`config.mk`:
```
export PLATFORM = asap7
export DESIGN_NAME = ps2_host_tx
export DESIGN_NICKNAME = d
export VERILOG_FILES = /design/src/rtl/ps2_host_tx_pkg.sv /design/src/rtl/ps2_host_tx_line_filter.sv /design/src/rtl/ps2_host_tx.sv
export SDC_FILE = /design/constraint.sdc
export NUM_CORES = 1
export LEC_CHECK = 0
export BUFFER_PORTS_ARGS = -buffer_cell BUFx2_ASAP7_75t_R
export CAP_MARGIN = 15
export CORE_MARGIN = 1
export CORE_UTILIZATION = 65
export CORNER = BC
export DETAILED_ROUTE_END_ITERATION = 12
export GPL_ROUTABILITY_DRIVEN = 0
export HOLD_SLACK_MARGIN = 3.0
export MAX_ROUTING_LAYER = M5
export PLACE_DENSITY = 0.86
export SYNTH_ARGS = -nofsm -noshare
export SYNTH_HDL_FRONTEND = slang
export SYNTH_SLANG_ARGS = --single-unit
```
`constraint.sdc`:
```
# times in ps, capacitances in fF
create_clock -name clk -period 490 [get_ports clk]
set_input_delay 49 -clock clk [delete_from_list [all_inputs] [get_ports clk]]
set_output_delay 49 -clock clk [all_outputs]
set_load 1 [all_outputs]
```
`src/rtl/ps2_host_tx_pkg.sv`:
```
// ----------------------------------------------------------------------------
// ps2_host_tx_pkg
// Shared definitions for the PS/2 host-to-device transmitter and its line
// filter: FSM state encoding, frame length, microsecond-to-cycle conversion,
// and the frame-bit / parity helpers.
// ----------------------------------------------------------------------------
package ps2_host_tx_pkg;

  // Transmitter FSM states
  typedef enum logic [2:0] {
    ST_IDLE      = 3'd0,
    ST_INHIBIT   = 3'd1,
    ST_REQ       = 3'd2,
    ST_SEND      = 3'd3,
    ST_ACK       = 3'd4,
    ST_WAIT_IDLE = 3'd5
  } tx_state_t;

  // Data bits 0-7, parity, stop; the start bit is driven during INHIBIT
  localparam int PS2_TX_FRAME_BITS = 10;

  // Whole-MHz clocks only: CLK_HZ / 1e6 * us
  function automatic int us_to_cycles(input int clk_hz, input int us);
    return (clk_hz / 1_000_000) * us;
  endfunction

  // Odd parity: the parity bit makes the total number of ones odd
  function automatic logic odd_parity(input logic [7:0] d);
    return ~^d;
  endfunction

  // Frame bit at position idx: data LSB first, then parity, then stop (1)
  function automatic logic frame_bit(input logic [7:0] d,
                                     input logic       par,
                                     input logic [3:0] idx);
    logic b;
    if (idx < 4'd8) begin
      b = d[idx[2:0]];
    end else if (idx == 4'd8) begin
      b = par;
    end else begin
      b = 1'b1;
    end
    return b;
  endfunction

endpackage

```
`src/rtl/ps2_host_tx_line_filter.sv`:
```
// ----------------------------------------------------------------------------
// ps2_host_tx_line_filter
// Conditions one raw PS/2 pad level: 2-FF synchroniser, then a stability
// filter that only accepts a level change after the synchronised line has
// held the new value for FILTER_LEN consecutive cycles, then a falling-edge
// detector on the filtered level.
// Ports:
//   clk    in  system clock
//   rst    in  synchronous reset, active-high (idle bus level = 1)
//   raw    in  asynchronous pad level
//   level  out filtered line level
//   fall   out one-cycle pulse, the cycle after level went 1 -> 0
// ----------------------------------------------------------------------------
module ps2_host_tx_line_filter
  import ps2_host_tx_pkg::*;
#(
  parameter int FILTER_LEN = 8
) (
  input  logic clk,
  input  logic rst,
  input  logic raw,
  output logic level,
  output logic fall
);

  localparam int                CNT_W    = $clog2(FILTER_LEN + 1);
  localparam logic [CNT_W-1:0]  CNT_ZERO = CNT_W'(0);
  localparam logic [CNT_W-1:0]  CNT_ONE  = CNT_W'(1);
  localparam logic [CNT_W-1:0]  CNT_LAST = CNT_W'(FILTER_LEN - 1);

  logic [1:0]       sync_r;
  logic [CNT_W-1:0] cnt_r;

  // Two-stage synchroniser for the asynchronous pad
  always_ff @(posedge clk) begin
    if (rst) begin
      sync_r <= 2'b11;
    end else begin
      sync_r <= {sync_r[0], raw};
    end
  end

  // Stability filter and falling-edge detect
  always_ff @(posedge clk) begin
    if (rst) begin
      level <= 1'b1;
      cnt_r <= CNT_ZERO;
      fall  <= 1'b0;
    end else begin
      fall <= 1'b0;
      if (sync_r[1] == level) begin
        // Any return to the accepted level restarts the stability window
        cnt_r <= CNT_ZERO;
      end else if (cnt_r == CNT_LAST) begin
        level <= sync_r[1];
        cnt_r <= CNT_ZERO;
        // level is still the old value here, so 1 means a 1 -> 0 change
        fall  <= level;
      end else begin
        cnt_r <= cnt_r + CNT_ONE;
      end
    end
  end

endmodule

```
`src/rtl/ps2_host_tx.sv`:
```
// ----------------------------------------------------------------------------
// ps2_host_tx
// Host-to-device PS/2 transmitter: sends one command byte to a keyboard or
// mouse. The host inhibits the bus, posts a start bit, then shifts data,
// odd parity and stop on the device's falling clock edges, samples the
// device ACK and waits for the bus to go idle. Lines are open-drain: an
// *_oe of 1 pulls the line low, 0 releases it.
// Ports:
//   clk, rst      system clock, synchronous active-high reset
//   ps2clk_in     raw PS/2 clock pad level (asynchronous)
//   ps2data_in    raw PS/2 data pad level (asynchronous)
//   ps2clk_oe     1 = pull clock low
//   ps2data_oe    1 = pull data low
//   data          byte to send, sampled on an accepted dataload
//   dataload      one-cycle write strobe, accepted only while idle
//   ps2busy       high from the cycle after acceptance until back in IDLE
//   ps2error      sticky NACK/timeout flag, cleared by the next accept
//   done          one-cycle pulse on ACK followed by bus idle
// ----------------------------------------------------------------------------
module ps2_host_tx
  import ps2_host_tx_pkg::*;
#(
  parameter int CLK_HZ           = 28_000_000,
  parameter int INHIBIT_US       = 120,
  parameter int START_TIMEOUT_US = 15000,
  parameter int BIT_TIMEOUT_US   = 2000,
  parameter int FILTER_LEN       = 8
) (
  input  logic       clk,
  input  logic       rst,
  input  logic       ps2clk_in,
  input  logic       ps2data_in,
  output logic       ps2clk_oe,
  output logic       ps2data_oe,
  input  logic [7:0] data,
  input  logic       dataload,
  output logic       ps2busy,
  output logic       ps2error,
  output logic       done
);

  localparam int INHIBIT_CYC = us_to_cycles(CLK_HZ, INHIBIT_US);
  localparam int START_CYC   = us_to_cycles(CLK_HZ, START_TIMEOUT_US);
  localparam int BIT_CYC     = us_to_cycles(CLK_HZ, BIT_TIMEOUT_US);
  localparam int MAX_CYC     = (INHIBIT_CYC > START_CYC) ?
                               ((INHIBIT_CYC > BIT_CYC) ? INHIBIT_CYC : BIT_CYC) :
                               ((START_CYC > BIT_CYC) ? START_CYC : BIT_CYC);
  localparam int TMR_W       = $clog2(MAX_CYC + 1);

  localparam logic [TMR_W-1:0] TMR_ZERO     = TMR_W'(0);
  localparam logic [TMR_W-1:0] TMR_ONE      = TMR_W'(1);
  localparam logic [TMR_W-1:0] INHIBIT_LAST = TMR_W'(INHIBIT_CYC - 1);
  localparam logic [TMR_W-1:0] START_LOAD   = TMR_W'(START_CYC);
  localparam logic [TMR_W-1:0] BIT_LOAD     = TMR_W'(BIT_CYC);
  localparam logic [3:0]       LAST_BIT     = 4'(PS2_TX_FRAME_BITS - 1);

  tx_state_t        state_r;
  logic [7:0]       data_r;
  logic             parity_r;
  logic [3:0]       bitcnt_r;
  logic [TMR_W-1:0] timer_r;
  logic             ack_ok_r;

  logic clk_filt_s;
  logic clk_fall_s;
  logic data_filt_s;
  logic data_fall_unused_s;

  ps2_host_tx_line_filter #(.FILTER_LEN(FILTER_LEN)) u_clk_filter (
    .clk   (clk),
    .rst   (rst),
    .raw   (ps2clk_in),
    .level (clk_filt_s),
    .fall  (clk_fall_s)
  );

  ps2_host_tx_line_filter #(.FILTER_LEN(FILTER_LEN)) u_data_filter (
    .clk   (clk),
    .rst   (rst),
    .raw   (ps2data_in),
    .level (data_filt_s),
    .fall  (data_fall_unused_s)
  );

  // Transmit FSM with registered line drives and status outputs.
  // timer_r counts down and holds at zero; zero in SEND/ACK/WAIT_IDLE is a
  // timeout. A device fall is checked before the timer so it wins a tie.
  always_ff @(posedge clk) begin
    if (rst) begin
      state_r    <= ST_IDLE;
      data_r     <= 8'h00;
      parity_r   <= 1'b0;
      bitcnt_r   <= 4'd0;
      timer_r    <= TMR_ZERO;
      ack_ok_r   <= 1'b0;
      ps2clk_oe  <= 1'b0;
      ps2data_oe <= 1'b0;
      ps2busy    <= 1'b0;
      ps2error   <= 1'b0;
      done       <= 1'b0;
    end else begin
      done <= 1'b0;
      case (state_r)
        ST_IDLE: begin
          ps2clk_oe  <= 1'b0;
          ps2data_oe <= 1'b0;
          ps2busy    <= 1'b0;
          if (dataload) begin
            data_r    <= data;
            parity_r  <= odd_parity(data);
            ps2error  <= 1'b0;
            ps2busy   <= 1'b1;
            ps2clk_oe <= 1'b1;
            ack_ok_r  <= 1'b0;
            bitcnt_r  <= 4'd0;
            timer_r   <= INHIBIT_LAST;
            state_r   <= ST_INHIBIT;
          end
        end

        // Clock held low; device edges here are our own and are ignored
        ST_INHIBIT: begin
          if (timer_r == TMR_ZERO) begin
            ps2clk_oe <= 1'b0;
            state_r   <= ST_REQ;
          end else begin
            timer_r <= timer_r - TMR_ONE;
            // Start bit goes out on the last inhibit cycle
            if (timer_r == TMR_ONE) begin
              ps2data_oe <= 1'b1;
            end
          end
        end

        ST_REQ: begin
          timer_r  <= START_LOAD;
          bitcnt_r <= 4'd0;
          state_r  <= ST_SEND;
        end

        ST_SEND: begin
          if (clk_fall_s) begin
            ps2data_oe <= ~frame_bit(data_r, parity_r, bitcnt_r);
            timer_r    <= BIT_LOAD;
            if (bitcnt_r == LAST_BIT) begin
              state_r <= ST_ACK;
            end else begin
              bitcnt_r <= bitcnt_r + 4'd1;
            end
          end else if (timer_r == TMR_ZERO) begin
            ps2clk_oe  <= 1'b0;
            ps2data_oe <= 1'b0;
            ps2busy    <= 1'b0;
            ps2error   <= 1'b1;
            state_r    <= ST_IDLE;
          end else begin
            timer_r <= timer_r - TMR_ONE;
          end
        end

        // Device pulls data low for one clock to acknowledge
        ST_ACK: begin
          if (clk_fall_s) begin
            ack_ok_r <= ~data_filt_s;
            if (data_filt_s) begin
              ps2error <= 1'b1;
            end
            timer_r <= BIT_LOAD;
            state_r <= ST_WAIT_IDLE;
          end else if (timer_r == TMR_ZERO) begin
            ps2clk_oe  <= 1'b0;
            ps2data_oe <= 1'b0;
            ps2busy    <= 1'b0;
            ps2error   <= 1'b1;
            state_r    <= ST_IDLE;
          end else begin
            timer_r <= timer_r - TMR_ONE;
          end
        end

        ST_WAIT_IDLE: begin
          if (clk_filt_s && data_filt_s) begin
            ps2busy <= 1'b0;
            done    <= ack_ok_r;
            state_r <= ST_IDLE;
          end else if (timer_r == TMR_ZERO) begin
            ps2clk_oe  <= 1'b0;
            ps2data_oe <= 1'b0;
            ps2busy    <= 1'b0;
            ps2error   <= 1'b1;
            state_r    <= ST_IDLE;
          end else begin
            timer_r <= timer_r - TMR_ONE;
          end
        end

        default: begin
          ps2clk_oe  <= 1'b0;
          ps2data_oe <= 1'b0;
          ps2busy    <= 1'b0;
          state_r    <= ST_IDLE;
        end
      endcase
    end
  end

endmodule

```
==> results.sh, run 1 <==
export IMPL_status="complete, no violations"
export IMPL_required_ps=535
export IMPL_finalHoldViolations=0
export IMPL_highest_signal_layer="M5"
export IMPL_num_vias=3549
export IMPL_holdBufCountCts=0
export IMPL_drv_slew=0
export IMPL_crit_slowest_cell="DFFHQNx1"
export IMPL_cts_max_path_buffers=2
export IMPL_cts_setup_buffers=0
export IMPL_m2Wirelength_um=329
export IMPL_grtUsageTotal_pct=12.95
export IMPL_slew_headroom_pct=49.19
export IMPL_portBuffers=17
export IMPL_place_hpwl_um=655.9
export IMPL_max_freq_mhz=3583
export IMPL_rr_endpoint="ps2error$_SDFFE_PP0P_"
export IMPL_wl_um=898
export IMPL_fp_dieW_um=10.63
export IMPL_synth_cells=373
export IMPL_route_m4_wl_um=109
export IMPL_core_region_area_um2=71.86
export IMPL_cp_depth=5
export IMPL_netlist_area_um2=48.44
export IMPL_overflow=0
export IMPL_fin_hold_ws_ps=14.31
export IMPL_crit_family="flip-flops"
export IMPL_postSynthAreaPerCell_um2=0.1299
export IMPL_max_stage_delay_ps=93
export IMPL_worstSetupStartpoint="state_r[2]$_SDFFE_PP0P_"
export IMPL_ios=18
export IMPL_vias_per_cell=8.084
export IMPL_hold_class="input port to register"
export IMPL_rsz0062_at_grt="no"
export IMPL_cts_tree="built"
export IMPL_grt_pass1_wl_mm=1.472
export IMPL_routed_wl_m3_um=442
export IMPL_post_cts_resized=0
export IMPL_die_h_um=10.63
export IMPL_power_total_mw=0.5609
export IMPL_max_cap_viol_count=0
export IMPL_n_antenna_cell=0
export IMPL_peakVddDrop_uv=3718
export IMPL_clock_skew_ps=5.217
export IMPL_arrival_ps=324
export IMPL_p_per_area_nw_per_um2=11080
export IMPL_die_area_um2=113.0
export IMPL_finalSetupViolations=0
export IMPL_async_flop_share_pct=0
export IMPL_final_area_um2=50.64
export IMPL_yosysTopAreaCell="DFFHQNx1"
export IMPL_crit_path_end_kind="register"
export IMPL_rows=31
export IMPL_synth_ff_type="DFFHQNx1"
export IMPL_grt_max_degree=34
export IMPL_cts_made_buffers=5
export IMPL_synth_top_area_share_pct=33.71
export IMPL_clock_latency_ps=45
export IMPL_synth_warnings=1
export IMPL_syn_nets=386
export IMPL_start_kind="register"
export IMPL_period_needed_ps=279.1
export IMPL_fin_nets=389
export IMPL_cp_num_buf_inv=1
export IMPL_drc_errors=0
export IMPL_wl_per_cell_um=2.046
export IMPL_grt_pass1_vias=3197
export IMPL_start_util_pct=67.40
export IMPL_cp_cell_sequence="INVx1 > OR4x1 > OA211x2 > OA211x2 > OA211x2"
export IMPL_path_clk_slew_ps=39
export IMPL_worstPathMaxFanout=21
export IMPL_ff2ff_setup_slack_ps=211
export IMPL_ys_seq_elements=56
export IMPL_endpoint="ps2error$_SDFFE_PP0P_"
export IMPL_final_antenna_net_count=0
export IMPL_yosysSeqAreaShare_pct=33.71
export IMPL_cpMostUsedCell="OA211x2"
export IMPL_drive_gt1_share_pct=29.18
export IMPL_cts_root_buf="BUFx2"
export IMPL_r2r_cells=5
export IMPL_synthTopCellsByArea="DFFHQNx1 34%, OA211x2 6.5%, AO21x1 5.8%"
export IMPL_dr_pass1_iters=4
export IMPL_synth_most_common_cell="DFFHQNx1"
export IMPL_power_leakage_nw=30.63
export IMPL_worst_pin_slew_ps=162.6
export IMPL_finalCritPeriodShare_pct=56.96
export IMPL_dpl_instance_area_um2=49.66
export IMPL_synth_cell_types=39
export IMPL_area_growth_pct=4.545
export IMPL_tns_ps=0
export IMPL_reg2reg_from="state_r[2]$_SDFFE_PP0P_"
export IMPL_crit_type="register to register"
export IMPL_ctsHtreeMaxLevel=2
export IMPL_drt_initial_drc_count=177
export IMPL_yosys_top_cells_count="56 x DFFHQNx1, 33 x INVx1, 32 x AO21x1"
export IMPL_clkSinkCount=56
==> layout make-up <==
cell class	count	area, µm²
inverters	34	1.502
clock buffers	7	0.8748
clock inverters	1	0.1021
flip-flops and latches	56	16.33
fillers	338	21.23
multi-input cells	262	28.78
well taps	62	1.808
repair buffers	17	1.239
==> worst min path at each step <==
| stage | startpoint | to | slack [ps] | cells after the start |
|---|---|---|---|---|
| after global routing | ps2clk_in | u_clk_filter.sync_r[0]$_SDFF_PP1_ | 13 | 2 |
| after global placement | u_clk_filter.sync_r[0]$_SDFF_PP1_ | u_clk_filter.sync_r[1]$_SDFF_PP1_ | 31 | 1 |
| after CTS | ps2clk_in | u_clk_filter.sync_r[0]$_SDFF_PP1_ | 15 | 2 |
| after detailed placement | u_clk_filter.sync_r[0]$_SDFF_PP1_ | u_clk_filter.sync_r[1]$_SDFF_PP1_ | 31 | 1 |
| final | ps2clk_in | u_clk_filter.sync_r[0]$_SDFF_PP1_ | 14 | 2 |
| after floorplan | u_clk_filter.sync_r[0]$_SDFF_PP1_ | u_clk_filter.sync_r[1]$_SDFF_PP1_ | 30 | 1 |
==> logic make-up (layout without fill, tap and decap cells) <==
family / Yosys count / after routing / synth area share (%)
simple gates: 128 / 128 / 25.59
compound gates: 121 / 121 / 29.53
flops: 56 / 56 / 33.71
buf+inv: 55 / 59 / 6.863
xor+xnor: 13 / 13 / 4.305
==> metrics by stage <==
step | util, % | instances | worst slack, ps
after global routing | 70.46 | 439 | 206.7
after global placement | 69.10 | 431 | 220.3
after CTS | 70.46 | 439 | 216.8
after detailed placement | 69.10 | 431 | 214.8
after floorplan | - | 373 | 287.1
final | 70.46 | 439 | 210.9
==> metal layers <==
metal,vias up,global-route usage [%]
M7,-,-
M6,0,-
M5,0,1.725
M4,26,1.947
M3,265,20.37
M2,1901,24.07
M1,1357,-
==> placed cells by master (no fill, tap or decap), drive strengths merged, types with 7 or more instances in the layout <==
| cell | netlist | final |
|---|---|---|
| NAND2 | 32 | 32 |
| OR2 | 7 | 7 |
| NOR2 | 7 | 7 |
| OA211 | 27 | 27 |
| DFFHQN | 56 | 56 |
| XNOR2 | 7 | 7 |
| OAI21 | 8 | 8 |
| AND3 | 22 | 22 |
| AOI21 | 15 | 15 |
| AND2 | 13 | 13 |
| BUF | 21 | 24 |
| AND4 | 11 | 11 |
| OR3 | 16 | 16 |
| AO21 | 33 | 33 |
| INV | 34 | 35 |
| OA21 | 11 | 11 |
==> flip-flops by register name (all words and copies together) (netlist names) <==
name and cells:
u_clk_filter.sync_r 2, state_r 3, u_data_filter.cnt_r 4, u_data_filter.sync_r 2, done 1, ps2data_oe 1, u_data_filter.level 1, ps2error 1
u_clk_filter.cnt_r 4, timer_r 19, ps2clk_oe 1, u_clk_filter.fall 1, u_clk_filter.level 1, ps2busy 1, ack_ok_r 1, parity_r 1
data_r 8, bitcnt_r 4
==> power by group <==
part	total, mW	switching [mW]	internal [mW]
sequential	0.236	0.0298	0.206
clock	0.104	0.0576	0.0460
combinational	0.222	0.119	0.103
(Power assumes the default switching activity.)
==> run 2, diff against run 1 <==
- CORE_UTILIZATION: 65 -> 55
- PLACE_DENSITY: 0.86 -> 0.78
- clock period: 490 -> 240 ps (I/O delays scaled with it)
==> results.sh, run 2 (synthesis results as in run 1) <==
export IMPL_vias_per_cell=7.474
export IMPL_peakVddDrop_uv=5954
export IMPL_grt_max_degree=34
export IMPL_dp_cells=451
export IMPL_final_common_cell="DFFHQNx1"
export IMPL_holdBufCountCts=11
export IMPL_reg_top3="timer_r x19, data_r x8"
export IMPL_worst_pin_slew_ps=81.42
export IMPL_largest_reg_flops=19
export IMPL_status="complete, no violations"
export IMPL_finalHoldViolations=0
export IMPL_regMostFlops="timer_r"
export IMPL_post_cts_resized=0
export IMPL_drc_errors=0
export IMPL_cts_tree="built"
export IMPL_tns_ps=0
export IMPL_hold_class="input port to register"
export IMPL_cts_made_buffers=5
export IMPL_wl_um=889
export IMPL_clock_skew_ps=5.773
export IMPL_cp_cell_sequence="INVx2 > OR3x1 > OA211x2 > AO33x2 > AO32x1"
export IMPL_n_antenna_cell=0
export IMPL_power_total_mw=1.122
export IMPL_required_ps=285
export IMPL_r2r_cells=5
export IMPL_area_growth_pct=8.518
export IMPL_path_clk_slew_ps=43
export IMPL_fin_hold_ws_ps=8.832
export IMPL_start_util_pct=56.48
export IMPL_grtUsageTotal_pct=11.38
export IMPL_ctsHtreeMaxLevel=2
export IMPL_final_cell_mix="56 x DFFHQNx1, 33 x INVx1, 33 x BUFx2"
export IMPL_drt_initial_drc_count=122
export IMPL_fp_dieW_um=11.38
export IMPL_crit_type="register to register"
export IMPL_place_hpwl_um=640.3
export IMPL_final_antenna_net_count=0
export IMPL_power_leakage_nw=32.17
export IMPL_max_stage_delay_ps=66
export IMPL_wl_per_cell_um=1.891
export IMPL_cts_root_buf="BUFx2"
export IMPL_period_needed_ps=216.3
export IMPL_num_vias=3513
export IMPL_cts_max_path_buffers=2
export IMPL_core_region_area_um2=85.76
export IMPL_fin_nets=414
export IMPL_crit_slowest_cell="DFFHQNx1"
export IMPL_cts_setup_buffers=0
export IMPL_rsz0062_at_grt="no"
export IMPL_worst_hold_path_num_cells=3
export IMPL_die_h_um=11.38
export IMPL_arrival_ps=261
export IMPL_m2Wirelength_um=359
export IMPL_highest_signal_layer="M5"
export IMPL_start_kind="register"
export IMPL_finalCritPeriodShare_pct=90.13
export IMPL_drv_slew=0
export IMPL_portBuffers=17
export IMPL_worstPathMaxFanout=9
export IMPL_finalSetupViolations=0
export IMPL_stdcell_count=470
export IMPL_max_cap_viol_count=0
export IMPL_clkSinkCount=56
export IMPL_clock_latency_ps=47
export IMPL_overflow=0
export IMPL_die_area_um2=129.6
export IMPL_grt_pass1_wl_mm=1.463
export IMPL_grt_pass1_vias=3239
export IMPL_crit_path_end_kind="register"
export IMPL_max_freq_mhz=4623
export IMPL_routed_wl_m3_um=450
export IMPL_rows=34
export IMPL_dr_pass1_iters=4
export IMPL_ios=18
export IMPL_drive_gt1_share_pct=33.58
export IMPL_slew_headroom_pct=74.56
export IMPL_route_m4_wl_um=68
export IMPL_p_per_area_nw_per_um2=21340
-- run 2: cell types whose count changed in the layout (fill, tap and decap cells not counted), sizes merged --
cell | previous run | this run
BUF | 24 | 47
INV | 35 | 37
-- run 2: final cells by class --
cell class                 instances  area (µm²)
clock inverter                     3      0.3353
timing repair buffer              42       3.266
clock buffer                       5      0.3645
tap                               68       1.983
fill                             441       33.20
inverter                          34       1.502
multi-input combinational        262       28.78
sequential                        56       16.33
-- run 2: power breakdown --
group | switching (mW) | leakage [nW] | total (mW) | internal, mW
Combinational | 0.256 | 22.8 | 0.484 | 0.228
Clock | 0.128 | 0.495 | 0.171 | 0.0423
Sequential | 0.0465 | 8.92 | 0.467 | 0.421
Total | 0.431 | 32.2 | 1.12 | 0.691
-- run 2: layer usage --
| metal | GRT usage, % | vias to the layer above |
|---|---|---|
| M7 | - | - |
| M3 | 17.83 | 176 |
| M4 | 1.948 | 14 |
| M2 | 20.97 | 1916 |
| M6 | - | 0 |
| M1 | - | 1407 |
| M5 | 1.556 | 0 |
-- run 2: path summary, 6_finish.rpt --
| kind | slack, ps | endpoint | start |
|---|---|---|---|
| worst min register to register | 32 | u_clk_filter.sync_r[1]$_SDFF_PP1_ | u_clk_filter.sync_r[0]$_SDFF_PP1_ |
| worst min-delay path | 9 | data_r[3]$_SDFFE_PP0P_ | data[3] |
| worst max register to register | 24 | timer_r[1]$_SDFFE_PP0P_ | state_r[1]$_SDFFE_PP0P_ |
| worst max-delay path | 24 | timer_r[1]$_SDFFE_PP0P_ | state_r[1]$_SDFFE_PP0P_ |
-- run 2: worst max-delay path, delay by kind of cell, from the launching register on --
kind            cells  cell delay (ps)
compound gates      3               94
flops               1               66
simple gates        1               32
buf+inv             1               22
-- run 2: stage by stage --
step,util (%),setup slack (ps),instance area [µm²]
2_1_floorplan,-,37.12,48.43
3_3_place_gp,59.54,25.68,51.06
3_5_place_dp,59.54,22.03,51.06
4_1_cts,61.29,25.98,52.56
5_1_grt,61.29,17.92,52.56
6_report,61.29,23.70,52.56
==> run 3, diff against run 2 <==
- ABC_AREA: not set -> 1
- CORE_MARGIN: 1 -> 2.5
==> results.sh, run 3 <==
export IMPL_start_kind="register"
export IMPL_vias_per_cell=6.488
export IMPL_worst_pin_slew_ps=90.79
export IMPL_ctsHtreeMaxLevel=2
export IMPL_dr_pass1_iters=3
export IMPL_finalCritPeriodShare_pct=95.42
export IMPL_die_h_um=14.39
export IMPL_wl_per_cell_um=1.661
export IMPL_grt_pass1_vias=3209
export IMPL_overflow=0
export IMPL_synth_top_area_share_pct=33.66
export IMPL_cp_cell_sequence="NAND2x2 > NOR2x2 > NAND2x2 > NOR2x2 > NAND2x2 > BUFx6f > NAND2x1 > INVx1 > NAND2x1 > AOI221x1"
export IMPL_final_common_cell="INVx1"
export IMPL_tns_ps=0
export IMPL_grt_pass1_wl_mm=1.456
export IMPL_final_cell_mix="59 x INVx1, 56 x DFFHQNx1, 46 x NAND2x1"
export IMPL_die_area_um2=207.1
export IMPL_max_freq_mhz=4367
export IMPL_async_flop_share_pct=0
export IMPL_max_stage_delay_ps=57
export IMPL_arrival_ps=262
export IMPL_max_cap_viol_count=0
export IMPL_cts_made_buffers=5
export IMPL_largest_reg_flops=19
export IMPL_grt_max_degree=25
export IMPL_core_region_area_um2=85.76
export IMPL_reg_top3="timer_r x19, data_r x8"
export IMPL_rsz0062_at_grt="no"
export IMPL_ys_seq_elements=56
export IMPL_syn_nets=421
export IMPL_drc_errors=0
export IMPL_drt_initial_drc_count=62
export IMPL_peakVddDrop_uv=4521
export IMPL_place_hpwl_um=672.5
export IMPL_n_antenna_cell=0
export IMPL_finalSetupViolations=0
export IMPL_area_growth_pct=10.76
export IMPL_clkSinkCount=56
export IMPL_dp_cells=494
export IMPL_fp_dieW_um=14.39
export IMPL_finalHoldViolations=0
export IMPL_synth_cells=408
export IMPL_synth_warnings=1
export IMPL_clock_skew_ps=5.901
export IMPL_required_ps=273
export IMPL_yosysSeqAreaShare_pct=33.66
export IMPL_clock_latency_ps=47
export IMPL_crit_slowest_cell="DFFHQNx1"
export IMPL_drv_slew=0
export IMPL_cts_root_buf="BUFx2"
export IMPL_yosys_top_cells_count="60 x INVx1, 56 x DFFHQNx1, 46 x NAND2x1"
export IMPL_num_vias=3348
export IMPL_final_area_um2=53.73
export IMPL_cts_tree="built"
export IMPL_grtUsageTotal_pct=6.632
export IMPL_drive_gt1_share_pct=26.34
export IMPL_regMostFlops="timer_r"
export IMPL_slew_headroom_pct=71.63
export IMPL_path_clk_slew_ps=44
export IMPL_cts_max_path_buffers=2
export IMPL_portBuffers=17
export IMPL_rows=34
export IMPL_cpMostUsedCell="NAND2x2"
export IMPL_synth_ff_type="DFFHQNx1"
export IMPL_status="complete, no violations"
export IMPL_dpl_instance_area_um2=51.93
export IMPL_synthTopCellsByArea="DFFHQNx1 34%, NAND2x1 8.3%, AOI21x1 8.2%"
export IMPL_crit_type="register to register"
export IMPL_p_per_area_nw_per_um2=16420
export IMPL_stdcell_count=516
export IMPL_period_needed_ps=229.0
export IMPL_final_antenna_net_count=0
export IMPL_ios=18
export IMPL_yosysTopAreaCell="DFFHQNx1"
export IMPL_hold_class="input port to register"
export IMPL_power_leakage_nw=32.75
export IMPL_wl_um=857
export IMPL_postSynthAreaPerCell_um2=0.1189
export IMPL_start_util_pct=56.56
export IMPL_crit_path_end_kind="register"
export IMPL_worstPathMaxFanout=10
export IMPL_fin_nets=460
export IMPL_synth_most_common_cell="INVx1"
export IMPL_synth_cell_types=29
export IMPL_netlist_area_um2=48.51
export IMPL_cts_setup_buffers=0
[run 3: cell families after synthesis]
| group | synth area share, % |
|---|---|
| flip-flops | 33.66 |
| XOR/XNOR | 3.968 |
| AO/OA/AOI/OAI | 27.32 |
| buffers and inverters | 7.815 |
| AND/OR/NAND/NOR | 27.23 |
[run 3: metal layers]
layer | routed length, µm | track usage [%]
M7 | 0 | -
M6 | 0 | -
M5 | 21 | 1.244
M4 | 61 | 1.409
M2 | 350 | 11.76
M3 | 424 | 10.19
[run 3: report_power, final]
group | internal, mW | leakage, nW | switching (mW)
combinational | 0.126 | 23.3 | 0.163
clock | 0.0448 | 0.544 | 0.133
sequential | 0.389 | 8.91 | 0.0261
total | 0.560 | 32.7 | 0.322
[run 3: path summary, 6_finish.rpt]
path	slack, ps	end	startpoint	cells past startpoint
worst max-delay path	11	timer_r[4]$_SDFFE_PP0P_	timer_r[1]$_SDFFE_PP0P_	10
worst min-delay path	5	state_r[0]$_SDFFE_PP0P_	dataload	4
worst max register to register	11	timer_r[4]$_SDFFE_PP0P_	timer_r[1]$_SDFFE_PP0P_	10
worst min register to register	33	u_clk_filter.sync_r[1]$_SDFF_PP1_	u_clk_filter.sync_r[0]$_SDFF_PP1_	1
[run 3: stage by stage]
step                hold slack, ps  total power [mW]  util [%]  setup slack, ps
finish                       4.805            0.8822     62.65            10.99
floorplan                    28.55            0.6731         -            30.46
CTS                          4.024            0.8829     62.61            6.247
detailed placement           31.33            0.7099     60.56            15.05
global placement             30.58            0.7063     60.56            16.96
global route                 3.690            0.9069     62.65            2.751
[run 3: layout make-up]
type | instances | area [µm²]
Clock inverter | 3 | 0.3791
Tap cell | 68 | 1.983
Timing Repair Buffer | 44 | 3.455
Fill cell | 455 | 32.03
Inverter | 63 | 2.829
Clock buffer | 5 | 0.3645
Multi-Input combinational cell | 277 | 28.39
Sequential cell | 56 | 16.33
[run 3: timing repair]
item                       4_1_cts  5_1_grt
hold buffers                    14        0
resized for setup                0        2
hold endpoints to repair        15        0
setup endpoints to repair        0        2
[run 3: worst max-delay path, delay by kind of cell (launching register included)]
kind,cells,cell delay (ps)
AOI/OAI and AO/OA,1,11
DFF,1,57
buffers and inverters,2,36
and+or+nand+nor,7,107
